### src/rtl/rc4_stream_ctrl.sv
// rc4_stream_ctrl
// Sequencer and two-port arbiter for an RC4 keystream engine. It loads a
// session key, runs the engine key schedule with a timeout, then serves two
// requesters round-robin. Each granted 32-bit word is XORed with four
// keystream bytes, LSB first, and presented downstream.
//
// Ports
//   clk, rst             clock, asynchronous active-high reset
//   key_load, key_in     key latch / schedule (re)start, 32-bit session key
//   req_valid[1:0]       per-requester word valid
//   req_data0/1          requester plaintext words
//   req_ready[1:0]       one-hot accept strobe (word consumed this cycle)
//   out_valid/ready      ciphertext handshake
//   out_data, out_id     ciphertext word and source requester index
//   busy, err            activity flag, sticky timeout flag
//   eng_key, eng_init    engine key and schedule start pulse
//   eng_init_done        engine schedule-complete pulse
//   eng_ks_req           one-cycle keystream byte request
//   eng_ks_valid/byte    keystream byte return
module rc4_stream_ctrl #(
  parameter int INIT_TIMEOUT = 1024,
  parameter int KS_TIMEOUT   = 16
) (
  input  logic        clk,
  input  logic        rst,
  input  logic        key_load,
  input  logic [31:0] key_in,
  input  logic [1:0]  req_valid,
  input  logic [31:0] req_data0,
  input  logic [31:0] req_data1,
  output logic [1:0]  req_ready,
  output logic        out_valid,
  input  logic        out_ready,
  output logic [31:0] out_data,
  output logic        out_id,
  output logic        busy,
  output logic        err,
  output logic [31:0] eng_key,
  output logic        eng_init,
  input  logic        eng_init_done,
  output logic        eng_ks_req,
  input  logic        eng_ks_valid,
  input  logic [7:0]  eng_ks_byte
);

  localparam int IW = $clog2(INIT_TIMEOUT + 1);
  localparam int KW = $clog2(KS_TIMEOUT + 1);
  localparam logic [IW-1:0] INIT_LAST = IW'(INIT_TIMEOUT - 1);
  localparam logic [KW-1:0] KS_LAST   = KW'(KS_TIMEOUT - 1);

  typedef enum logic [2:0] {
    S_IDLE, S_INIT, S_READY, S_GATHER, S_OUT, S_ERROR
  } state_t;

  state_t          state, state_nx;
  logic [IW-1:0]   init_cnt;
  logic [KW-1:0]   ks_tmr;
  logic [1:0]      idx;
  logic            pend;     // one keystream request outstanding
  logic            rr;       // index of the last granted requester
  logic [1:0]      gnt;
  logic            ks_hit;

  // Only a byte answering our own outstanding request is used.
  assign ks_hit = pend & eng_ks_valid;

  // State register
  always_ff @(posedge clk or posedge rst) begin
    if (rst) state <= S_IDLE;
    else     state <= state_nx;
  end

  // Next-state logic; key_load overrides every state.
  always_comb begin
    state_nx = state;
    if (key_load) begin
      state_nx = S_INIT;
    end else begin
      case (state)
        S_IDLE:   state_nx = S_IDLE;
        S_INIT:   if (eng_init_done)          state_nx = S_READY;
                  else if (init_cnt == INIT_LAST) state_nx = S_ERROR;
        S_READY:  if (|gnt)                   state_nx = S_GATHER;
        S_GATHER: if (ks_hit && idx == 2'd3)  state_nx = S_OUT;
                  else if (pend && !eng_ks_valid && ks_tmr == KS_LAST)
                                              state_nx = S_ERROR;
        S_OUT:    if (out_ready)              state_nx = S_READY;
        S_ERROR:  state_nx = S_ERROR;
        default:  state_nx = S_IDLE;
      endcase
    end
  end

  // Output logic. A same-cycle key_load suppresses grants and requests so an
  // aborted word is never acknowledged and no stray byte is pulled.
  always_comb begin
    gnt = 2'b00;
    if (state == S_READY && !key_load) begin
      case (req_valid)
        2'b01:   gnt = 2'b01;
        2'b10:   gnt = 2'b10;
        2'b11:   gnt = rr ? 2'b01 : 2'b10;
        default: gnt = 2'b00;
      endcase
    end
    req_ready  = gnt;
    eng_ks_req = (state == S_GATHER) && !pend && !key_load;
    out_valid  = (state == S_OUT);
    busy       = (state == S_INIT) || (state == S_GATHER) ||
                 (state == S_OUT)  || (state == S_ERROR);
  end

  // Datapath and counters
  always_ff @(posedge clk or posedge rst) begin
    if (rst) begin
      eng_key  <= '0;
      eng_init <= 1'b0;
      err      <= 1'b0;
      init_cnt <= '0;
      ks_tmr   <= '0;
      idx      <= '0;
      pend     <= 1'b0;
      rr       <= 1'b0;
      out_data <= '0;
      out_id   <= 1'b0;
    end else begin
      eng_init <= key_load;
      if (key_load) begin
        eng_key  <= key_in;
        err      <= 1'b0;
        init_cnt <= '0;
        idx      <= '0;
        pend     <= 1'b0;
      end else begin
        if (state_nx == S_ERROR && state != S_ERROR) err <= 1'b1;
        if (state == S_INIT) init_cnt <= init_cnt + 1'b1;
        if (|gnt) begin
          out_data <= gnt[1] ? req_data1 : req_data0;
          out_id   <= gnt[1];
          rr       <= gnt[1];
          idx      <= '0;
          pend     <= 1'b0;
        end
        if (eng_ks_req) begin
          pend   <= 1'b1;
          ks_tmr <= '0;
        end else if (ks_hit) begin
          out_data[{idx, 3'b000} +: 8] <= out_data[{idx, 3'b000} +: 8] ^ eng_ks_byte;
          idx  <= idx + 1'b1;
          pend <= 1'b0;
        end else if (pend) begin
          ks_tmr <= ks_tmr + 1'b1;
          if (ks_tmr == KS_LAST) pend <= 1'b0;
        end
      end
    end
  end

endmodule
### config.mk
export PLATFORM = asap7
export DESIGN_NAME = rc4_stream_ctrl
export DESIGN_NICKNAME = d
export VERILOG_FILES = /design/src/rtl/rc4_stream_ctrl.sv
export SDC_FILE = /design/constraint.sdc
export NUM_CORES = 1
export LEC_CHECK = 0
export BUFFER_PORTS_ARGS = -buffer_cell BUFx2_ASAP7_75t_R
export CAP_MARGIN = 20
export CORE_MARGIN = 1
export CORE_UTILIZATION = 48
export CORNER = TC
export CTS_BUF_LIST = BUFx4_ASAP7_75t_R BUFx8_ASAP7_75t_R BUFx16f_ASAP7_75t_R
export DETAILED_ROUTE_END_ITERATION = 6
export HOLD_SLACK_MARGIN = 3.0
export PLACE_DENSITY_LB_ADDON = 0.12
export SYNTH_ARGS = -nofsm -noshare
export SYNTH_HDL_FRONTEND = slang
export SYNTH_SLANG_ARGS = --single-unit
### constraint.sdc
# times in ps, capacitances in fF
create_clock -name clk -period 340 [get_ports clk]
set_clock_uncertainty 15 [all_clocks]
set_input_delay 102 -clock clk [delete_from_list [all_inputs] [get_ports clk]]
set_output_delay 102 -clock clk [all_outputs]
set_load 3 [all_outputs]
Yosys cells after proc, flatten, opt, wreduce, memory -nomap -nowiden
Cells that the tools add are included.
Storage, ports and cells
  register bits after elaboration: 89
  input port bits: 112
  output and inout port bits: 72
  logic and storage cells: 87
Cells by class
  add/sub/neg operators: 4
  eq/ne operators: 14
  shifts and indexed selects: 3
  mux-type cells: 34
  bitwise logic cells: 3
  reduce and logical (&&, ||, !) cells: 19
Operators with widths (number)
  2-to-1 mux 32 bit: 5
  bitwise mux 32 bit: 1
  variable shift 8 x 7 -> 32 bit, first input constant: 1
  indexed part select 32 x 6 -> 8 bit: 1
  indexed part select 8 x 7 -> 32 bit: 1
  2-to-1 mux 11 bit: 2
  2-to-1 mux 3 bit: 7
  2-to-1 mux 5 bit: 3
  one-hot mux 3 bit (5 select lines): 1
  2-to-1 mux 2 bit: 6
  adder 11 x 1 -> 11 bit, second input constant: 1
  equality test 11 x 10 -> 1 bit, second input constant: 1
  equality test 3 bit, second input constant: 3
  2-to-1 mux 1 bit: 8
  bitwise XOR 8 bit: 1
  logical AND 1 bit: 7
  negation 5 -> 7 bit: 1
  equality test 2 bit, second input constant: 3
  equality test 3 x 2 -> 1 bit, second input constant: 2
  one-hot mux 2 bit (3 select lines): 1
  nonzero test 2 bit: 3
  adder 5 x 1 -> 5 bit, second input constant: 1
  equality test 5 x 4 -> 1 bit, second input constant: 1
  equality test 3 x 1 -> 1 bit, second input constant: 1
  11 further kinds: 15

Depth between registers and ports, before layout
Gate-level depths: netlist of the first run.
  depth after elaboration: 11
  mapped depth: 7
  depth with buffers taken out: 5

Worst setup path after synthesis of the first run
No wires, ideal clock.
  path type: in2out
  from: input port key_load
  to: output port req_ready[1]
  arrival: 244.3 ps
  data required time: 223.0 ps
  setup slack: -21.3 ps
  cell stages on the path: 5
  buffers on the path: 1
  cells stage by stage: INVx1 > AND5x2 > NAND2x1 > BUFx2 > INVx1
Between the ends
  cells in the longest elaborated chain, start to end: 3
RTL lines
  start: declaration: line 26  | input logic key_load,
  zero test 1 bit: line 98  | if (state == S_READY && !key_load) begin
  logical AND 1 bit: line 98
  2-to-1 mux 2 bit: line 98
  end: declaration: line 31  | output logic [1:0] req_ready,
No other way between the ends.

Final worst setup path of the first run
  from: register state[0]
  to: output port eng_ks_req
Between the ends
  cells in the longest elaborated chain, start to end: 3
RTL lines
  start: declaration: line 55  | state_t state, state_nx;
  start signal: assignment: line 70  | else state <= state_nx;
  equality test 3 x 2 -> 1 bit: line 107  | eng_ks_req = (state == S_GATHER) && !pend && !key_load;
  logical AND 1 bit (2 in a row): line 107
  end: declaration: line 41  | output logic eng_ks_req,
No other way between the ends.

==> summary.md, run 1 <==
| Metric | Value |
|---|---|
| Dominant cell type by area after synthesis | DFFASRHQNx1 |
| CP max stage cell | DFFASRHQNx1 |
| Worst VDD drop | 0.002638 V |
| Power Density | 11110 nW/um2 |
| Clock transition at the registers of the reported paths | 28 ps |
| Crit path max fanout | 6 |
| Crit-path max cell delay | 83 ps |
| Worst Path Arrival | 254 ps |
| Gate Count Post-Synth | 522 |
| Worst hold stages | 2 |
| Most common cell after layout, fill and taps aside | BUFx2 |
| Num CTS Buffers | 9 |
| Post-synth ARST share | 100.0% |
| Netlist cell types | 32 |
| Final Cell Area | 97.07 um2 |
| Crit path setup slack, layout | -31.26 ps |
| Die height | 14.39 um |
| WL M4 | 227 um |
| R2R depth | 6 |
| All-layer global routing usage | 10.38% |
| Final core utilization | 64.89% |
| CP startpoint kind | register |
| CTS H-tree depth | 3 |
| ANT cells | 0 |
| Hold path endpoint | eng_key[11] |
| Hold_sp | key_in[11] |
| Worst-Margin Slew | 132.4 ps |
| Failing checks | setup timing |
| CP endpoint kind | output port |
| GPL Wtd Cong | 0.6034 |
| Area of the core | 149.6 um2 |
| Critical path cell sequence | OR3x1 > OR3x1 > INVx1 > BUFx3 |
| Num Clock Sinks | 89 |
| Tcrit/Tclk final | 109.2% |
| Pins Over Slew Limit | 0 |
| Final setup vio count | 5 |
| Number of global-route vias before repair | 5832 |
| IO buf count | 183 |
| Fin Hold WS | 39.01 ps |
| GRT overflow | 0 |
| I/O pin total | 184 |
| ANT nets after route | 0 |
| Longest Clk Path Bufs | 2 |
| Placed Area | 94.45 um2 |
| Fillers | 850 |
| Via count | 6169 |
| Mapped Area | 73.66 um2 |
| M3 WL | 811 um |
| Area contributors post-synth | DFFASRHQNx1 46%, AO222x2 7.6%, NAND2x1 7.0% |
| Hold-fix buffers at CTS | 0 |
| Largest net degree at the start of global routing | 52 |
| First-pass DRT Iterations | 4 |
| Hold/Removal Path Class | input pin to register |
| WL final | 1.786 mm |
| Initial Util | 49.24% |
| RR Startpoint | state[1] |
| Worst skew pair latency | 65 ps |
| Synthesized flop and latch total | 89 |
| Die footprint | 207.0 um2 |
| Most used cell, CP | OR3x1 |
| Sequential-to-total area share from yosys stat | 45.80% |
| Most frequent cells in the layout | 178 x BUFx2, 89 x DFFASRHQNx1, 89 x TIEHIx1 |
| Reg2Reg Setup Slack | 10 ps |
| Status | finished with violations |
| Final min period | 371.3 ps |
| Power consumption | 1.078 mW |
| CTS root buf | BUFx4 |
| Ys Warns | 1 |
| First-pass GRT wire length | 2.791 mm |
| Final hold violation count | 0 |
| Post-synth top flop | DFFASRHQNx1 |
| WP data required | 223 ps |
| Vias/cell | 6.779 |
| Share of cells above drive strength 1 | 44.51% |
| FMAX | 2.694 GHz |
| Max_slew headroom | 58.63% |
| Hpwl dp | 1.409 mm |
| Drt drc | 0 |
| CTS tree | built |
| RSZ-0062 raised after global routing | true |
| Die X | 14.39 um |
| R2R Path End | init_cnt[6] |
| Final Net Count | 927 |
| Synth Area per Inst | 0.1411 um2 |
| Wire per inst | 1.963 um |
| Max Cap Viol | 0 |
| Delay-heaviest family, CP | flip-flops |
| M2 WL | 636 um |
| Row Count | 45 |
| Detailed Route Iter0 Violations | 177 |
| WS Path Type | register to output port |
| Area grow syn2layout | 31.79% |
| Max Used Layer | M5 |
| Post-synth top area share | 45.80% |
| Worst path bufs/invs | 2 |
| Leak | 71.80 nW |
[sequential cells by signal, indices dropped and copies added (netlist names)]
register	flops
eng_key	32
out_data	32
init_cnt	11
ks_tmr	5
state	3
idx	2
eng_init	1
err	1
pend	1
rr	1
[metrics by stage]
step	setup TNS, ps	worst slack, ps	cells
CTS	-104.8	-31.64	906
floorplan	-9.990	-9.990	610
detailed placement	-3.717	-3.717	886
finish	-121.1	-31.26	910
global route	-172.7	-40.64	910
global placement	-3.094	-3.094	886
[logic make-up (layout without fill, tap and decap cells)]
group / count (synthesis) / after routing / share of synthesized area [%]
flip-flops: 89 / 89 / 45.80
XOR/XNOR: 14 / 14 / 3.048
AO/OA/AOI/OAI: 143 / 143 / 22.66
buffers and inverters: 113 / 323 / 8.314
other: 1 / 89 / 0.05938
AND/OR/NAND/NOR: 162 / 162 / 20.11
[worst max-delay path by stage]
stage | start | endpoint | slack (ps) | cells after the start
after global placement | key_load | req_ready[1] | -3 | 6
after detailed placement | key_load | req_ready[1] | -4 | 6
final | state[0] | eng_ks_req | -31 | 4
after global routing | state[2] | eng_ks_req | -41 | 6
after CTS | state[2] | eng_ks_req | -32 | 6
after floorplan | key_load | req_ready[1] | -10 | 5
[area by class of cell]
class	instances	area [um2]	area share (%)
inverters	84	3.835	3.950
clock buffers	11	1.123	1.157
well taps	90	2.624	2.704
tie cells	89	3.893	4.010
flip-flops and latches	89	33.74	34.76
repair buffers	223	17.61	18.14
multi-input cells	319	33.87	34.89
clock inverters	5	0.3791	0.3905
[cells in the mapped netlist (4+ instances only)]
library cell	n
DFFASRHQNx1	89
INVx1	82
NAND2x1	59
AND3x1	47
AO21x1	45
OA21x2	43
AO222x2	32
BUFx2	23
AND2x2	11
OA211x2	11
OR3x1	10
XOR2x2	10
NOR2x1	9
OR4x1	9
OAI21x1	6
OR2x2	5
OR5x1	5
AOI21x1	4
XNOR2x2	4
[power breakdown]
part           internal [mW]  switching, mW  leakage, nW
registers              0.355         0.0442         15.0
clock network         0.0641          0.105         1.72
logic                  0.250          0.260         55.0
[metal layers]
metal,track usage (%),vias to the layer above
M1,-,2310
M2,23.37,3323
M3,19.51,438
M4,3.808,98
M5,4.619,0
M6,0,0
M7,0,-
[timing repair]
| item | in CTS | in global routing |
|---|---|---|
| gates resized for setup | 9 | 2 |
| setup endpoints to repair | 5 | 6 |
| pin swaps | 4 | 3 |
| setup buffers | 4 | 4 |
| hold endpoints to repair | 0 | 0 |
(Power assumes the default switching activity.)
==> run 2, diff against run 1 <==
- REMOVE_ABC_BUFFERS: not set -> 1
==> run 2 against run 1 <==
The flow still finishes with violations (setup timing). Total power fell by 1.1%. First-iteration DRC count fell by 21%. Largest cell class unchanged. Sequential share of layout area rose by 0.46 points. Largest power group unchanged. Highest routed layer unchanged. Non-clock buffer count fell by 9. Fmax rose by 0.32%. Via count rose by 0.34%.
==> summary.md, run 2 (synthesis results as in run 1) <==
| Metric | Value |
|---|---|
| Power consumption | 1.066 mW (-1.1%) |
| Worst skew pair latency | 65 ps (about the same) |
| Worst slack, placed | 2.426 ps (+6.143 ps) |
| Tcrit/Tclk final | 108.8% (-0.35 points) |
| Net Sw Frac | 38.12% (+0.19 points) |
| Worst Path Arrival | 253 ps (about the same) |
| Top Registers | eng_key: 32 flops, out_data: 32 flops, init_cnt: 11 flops |
| ANT cells | 0 (unchanged) |
| Hold-fix buffers at CTS | 0 (unchanged) |
| Die footprint | 207.0 um2 (unchanged) |
| Most frequent cells in the layout | 178 x BUFx2, 89 x DFFASRHQNx1, 89 x TIEHIx1 |
| M2 WL | 635 um (-0.16%) |
| Final setup vio count | 5 (unchanged) |
| Failing checks | setup timing |
| Largest net degree at the start of global routing | 77 (+48%) |
| FMAX | 2.702 GHz (+0.32%) |
| Fin Hold WS | 22.36 ps (-16.65 ps) |
| Max_slew headroom | 24.93% (-34 points) |
| Total Neg Setup Slack | -96.27 ps (+24.84 ps) |
| Die X | 14.39 um (unchanged) |
| NetSw | 0.4064 mW (-0.65%) |
| First-pass GRT wire length | 2.814 mm (+0.82%) |
| Final min period | 370.1 ps (-1.180 ps) |
| ANT nets after route | 0 (unchanged) |
| Area of the core | 149.6 um2 (unchanged) |
| Share of cells above drive strength 1 | 43.63% (-0.88 points) |
| RSZ-0062 raised after global routing | true |
| Hold/Removal Path Class | input pin to async pin |
| Max Cap Viol | 0 (unchanged) |
| Internal | 0.6595 mW (-1.4%) |
| Wire per inst | 1.998 um (+1.8%) |
| Most common cell after layout, fill and taps aside | BUFx2 |
| Final Net Count | 918 (-0.97%) |
| M3 WL | 807 um (-0.49%) |
| First-pass DRT Iterations | 4 (unchanged) |
| GRT overflow | 0 (unchanged) |
| Status | finished with violations |
| All-layer global routing usage | 10.51% (+0.13 points) |
| Final hold violation count | 0 (unchanged) |
| Clock transition at the registers of the reported paths | 27 ps (about the same) |
| CTS root buf | BUFx4 |
| Row Count | 45 (unchanged) |
| Initial Util | 49.24% (unchanged) |
| CTS H-tree depth | 3 (unchanged) |
| Leak | 69.02 nW (-3.9%) |
| WL final | 1.796 mm (+0.56%) |
| Crit path max fanout | 4 (-2) |
| Longest Clk Path Bufs | 2 (unchanged) |
| CP startpoint | state[2] |
| Fillers | 800 (-5.9%) |
| WL M4 | 258 um (+14%) |
| Sequential share of power | 37.5% (+0.5 points) |
| IO buf count | 183 (unchanged) |
| Clock power frac | 15.1% (-0.6 points) |
| Number of global-route vias before repair | 5758 (-1.3%) |
| Power Density | 11130 nW/um2 (+0.18%) |
| Worst VDD drop | 0.003027 V (+15%) |
| R2R depth | 7 (+1) |
| Die height | 14.39 um (unchanged) |
| RR Startpoint | state[1] |
| Vias/cell | 6.885 (+1.6%) |
| Detailed Route Iter0 Violations | 139 (-21%) |
| Dpl cells | 878 (-0.90%) |
| Hpwl dp | 1.365 mm (-3.1%) |
| Via count | 6190 (+0.34%) |
| CTS tree | built |
| Crit path setup slack, layout | -30.08 ps (+1.180 ps) |
| Worst-Margin Slew | 240.2 ps (+107.8 ps) |
| WS Path Type | register to output port |
| Pins Over Slew Limit | 0 (unchanged) |
| Drt drc | 0 (unchanged) |
| CP startpoint kind | register |
| CP endpoint kind | output port |
| Gate power share | 47.4% (about the same) |
| Num Clock Sinks | 89 (unchanged) |
| I/O pin total | 184 (unchanged) |
| GPL Wtd Cong | 0.5998 (-0.60%) |
| Num CTS Buffers | 9 (unchanged) |
| Cell Count, Final, Fillers Out | 899 (-1.2%) |
| Area grow syn2layout | 30.07% |
| WP data required | 223 ps (about the same) |
run 2: critical path: stages (launching register included):
cell and delay (ps):
DFFASRHQNx1 75, BUFx3 30, AND4x1 33, OA211x2 31, BUFx6f 18
run 2: power groups by stage:
stage / clock network, mW / logic [mW] / registers, mW
finish: 0.161 / 0.506 / 0.399
floorplan: 0 / 0.354 / 0.407
CTS: 0.163 / 0.505 / 0.400
global route: 0.173 / 0.529 / 0.404
global placement: 0 / 0.498 / 0.406
detailed placement: 0 / 0.500 / 0.408
run 2: what timing repair did:
item                                    in CTS  in global routing
pin swaps                                    4                  1
resized for setup                            9                  2
endpoints found under the setup margin       5                  5
setup buffers                                4                  4
run 2: final timing paths:
| path | end | slack (ps) |
|---|---|---|
| worst max register to register | init_cnt[9] | 14 |
| max in group asynchronous | init_cnt[8] | 205 |
| worst min-delay path | eng_key[19] | 22 |
| min in group clk | eng_key[19] | 40 |
| worst max-delay path | req_ready[0] | -30 |
| worst min register to register | eng_key[0] | 53 |
run 2: area by class of cell:
type,count,area (um2),area share (%)
multi-input combinational,319,33.87,35.35
sequential,89,33.74,35.22
timing repair buffer,214,16.53,17.26
tie,89,3.893,4.063
inverter,84,3.820,3.987
tap,90,2.624,2.739
clock buffer,9,0.9185,0.9588
clock inverter,5,0.4082,0.4261
run 2: layer usage:
metal  share of wire [%]  global-route usage, %  vias to the layer above
M3                    45                  19.30                      532
M7                     0                      0                        -
M6                     0                      0                        0
M1                     -                      -                     2290
M5                   5.2                  4.343                        0
M4                    14                  4.339                       98
M2                    35                  24.07                     3270
run 2: through the flow:
step	utilization (%)	instance area [um2]
5_1_grt	64.04	95.81
3_3_place_gp	62.54	93.56
6_report	64.04	95.81
4_1_cts	63.85	95.51
2_1_floorplan	-	75.16
3_5_place_dp	62.54	93.56
==> run 3, diff against run 2 <==
- CORE_UTILIZATION: 48 -> 53
- SLEW_MARGIN: not set -> 40
- clock period: 340 -> 420 ps (I/O delays scaled with it)
==> run 3 against run 2 <==
The flow now finishes without violations. Final cell count is 1.9% lower. Clock power is 9.9% lower. Combinational power fell by 20%. Critical endpoint is now req_ready[1]. Cell area down 1.5%. Total power fell by 18%.
==> summary.md, run 3 (synthesis results as in run 1) <==
| Metric | Value |
|---|---|
| All-layer global routing usage | 10.98% (+0.47 points) |
| Hold/Removal Path Class | register to register |
| Clock transition at the registers of the reported paths | 26 ps (about the same) |
| I/O pin total | 184 (unchanged) |
| Final Net Count | 903 (-1.6%) |
| WP data required | 279 ps (+56 ps) |
| Longest Clk Path Bufs | 2 (unchanged) |
| Number of global-route vias before repair | 5560 (-3.4%) |
| CTS root buf | BUFx4 |
| R2R Path End | out_data[15] |
| Tcrit/Tclk final | 95.79% |
| R2R depth | 5 (-2) |
| Status | completed |
| Hold-fix buffers at CTS | 0 (unchanged) |
| Post_cts resized | 0 (-9) |
| Top Registers | eng_key: 32 flops, out_data: 32 flops, init_cnt: 11 flops |
| Die footprint | 190.1 um2 (-8.2%) |
| Wire per inst | 1.937 um (-3.1%) |
| Pins Over Slew Limit | 0 (unchanged) |
| Area of the multi-input gates | 33.75 um2 (-0.34%) |
| Largest net degree at the start of global routing | 77 (unchanged) |
| End of the critical path | req_ready[1] |
| Area of the core | 136.0 um2 (-9.1%) |
| Share of cells above drive strength 1 | 42.46% (-1.2 points) |
| WS Path Type | register to output port |
| Fillers | 739 (-7.6%) |
| Cell Count, Final, Fillers Out | 882 (-1.9%) |
| Vias/cell | 6.874 (-0.16%) |
| Die height | 13.79 um (-4.2%) |
| IO buf count | 183 (unchanged) |
| RR Startpoint | idx[1] |
| ANT cells | 0 (unchanged) |
| WL final | 1.708 mm (-4.9%) |
| Via count | 6063 (-2.1%) |
| Worst Path Arrival | 261 ps (+8 ps) |
| Register area | 33.74 um2 (unchanged) |
| Worst-Margin Slew | 200.4 ps (-39.79 ps) |
| Hpwl dp | 1.329 mm (-2.7%) |
| First-pass DRT Iterations | 6 (+2) |
| Leak | 65.82 nW (-4.6%) |
| Most common cell after layout, fill and taps aside | BUFx2 |
| CP endpoint kind | output port |
| Max_slew headroom | 37.36% (+12 points) |
| RSZ-0062 raised after global routing | false |
| Most frequent cells in the layout | 183 x BUFx2, 89 x DFFASRHQNx1, 89 x TIEHIx1 |
| CP startpoint | state[2] |
| CTS tree | built |
| Final min period | 402.3 ps |
| Die X | 13.79 um (-4.2%) |
| Detailed Route Iter0 Violations | 103 (-26%) |
| GPL Wtd Cong | 0.6134 (+2.3%) |
| ANT nets after route | 0 (unchanged) |
| First-pass GRT wire length | 2.699 mm (-4.1%) |
| Drt drc | 0 (unchanged) |
| CTS H-tree depth | 3 (unchanged) |
| Dpl cells | 863 (-1.7%) |
| Final setup vio count | 0 (-5) |
| Row Count | 43 (-4.4%) |
| Total Neg Setup Slack | 0 ps (+96.27 ps) |
| Num CTS Buffers | 9 (unchanged) |
| GRT overflow | 0 (unchanged) |
| Area grow syn2layout | 28.13% |
| Final hold violation count | 0 (unchanged) |
| Num Clock Sinks | 89 (unchanged) |
| CP startpoint kind | register |
| Reg2Reg Setup Slack | 54 ps (+39 ps) |
| Crit path max fanout | 8 (+4) |
| Worst VDD drop | 0.003890 V (+29%) |
| FMAX | 2.486 GHz |
| Power Density | 9274 nW/um2 (-17%) |
| Worst skew pair latency | 66 ps (about the same) |
| Max Cap Viol | 0 (unchanged) |
| Initial Util | 54.14% (+4.9 points) |
[run 3: cell type report]
| type | count | share of cell area (%) |
|---|---|---|
| multi-input combinational | 319 | 35.76 |
| sequential | 89 | 35.75 |
| timing repair buffer | 199 | 15.87 |
| tie | 89 | 4.125 |
| clock buffer | 12 | 1.452 |
| clock inverter | 4 | 0.3399 |
| inverter | 84 | 4.048 |
| tap | 86 | 2.657 |
[run 3: critical path: stages (launching register included)]
cell,delay [ps]
DFFASRHQNx1,72
BUFx3,33
AND5x2,40
NAND2x1,14
INVx1,11
BUFx2,24
[run 3: routing by layer]
layer / wire, um / track usage (%) / vias to the layer above / share of wire (%)
M7: 0 / 0 / - / 0
M6: 0 / 0 / 0 / 0
M5: 102 / 4.777 / 0 / 6.0
M4: 260 / 5.261 / 116 / 15
M3: 776 / 20.27 / 510 / 45
M2: 569 / 24.20 / 3175 / 33
M1: - / - / 2262 / -
[run 3: where the power goes]
group	total, mW	switching [mW]	internal (mW)
sequential	0.324	0.0362	0.288
clock	0.145	0.0827	0.0626
combinational	0.406	0.207	0.200
total	0.875	0.325	0.550
[run 3: worst min-delay path by stage]
stage                 from  depth (start not counted)     endpoint
6_report       eng_key[15]                          2  eng_key[15]
5_1_grt        eng_key[15]                          2  eng_key[15]
4_1_cts        eng_key[27]                          2  eng_key[27]
3_5_place_dp   eng_key[27]                          2  eng_key[27]
3_3_place_gp   eng_key[22]                          2  eng_key[22]
2_1_floorplan          err                          1          err
[run 3: what timing repair did]
action                     in CTS  in global routing
setup endpoints to repair       3                  0
hold endpoints to repair        0                  0
setup buffers                   3                  0
[run 3: per-stage QoR]
stage               util (%)  hold WS (ps)  power [mW]  cell area [um2]  setup WS, ps
global placement       67.89         53.48      0.7289            92.36         26.98
detailed placement     67.89         54.20      0.7331            92.36         26.78
floorplan                  -         51.71      0.6160            75.16        -336.2
global route           69.37         54.32      0.9066            94.38         8.117
CTS                    69.37         53.04      0.8780            94.38         16.23
finish                 69.37         52.87      0.8753            94.38         17.69
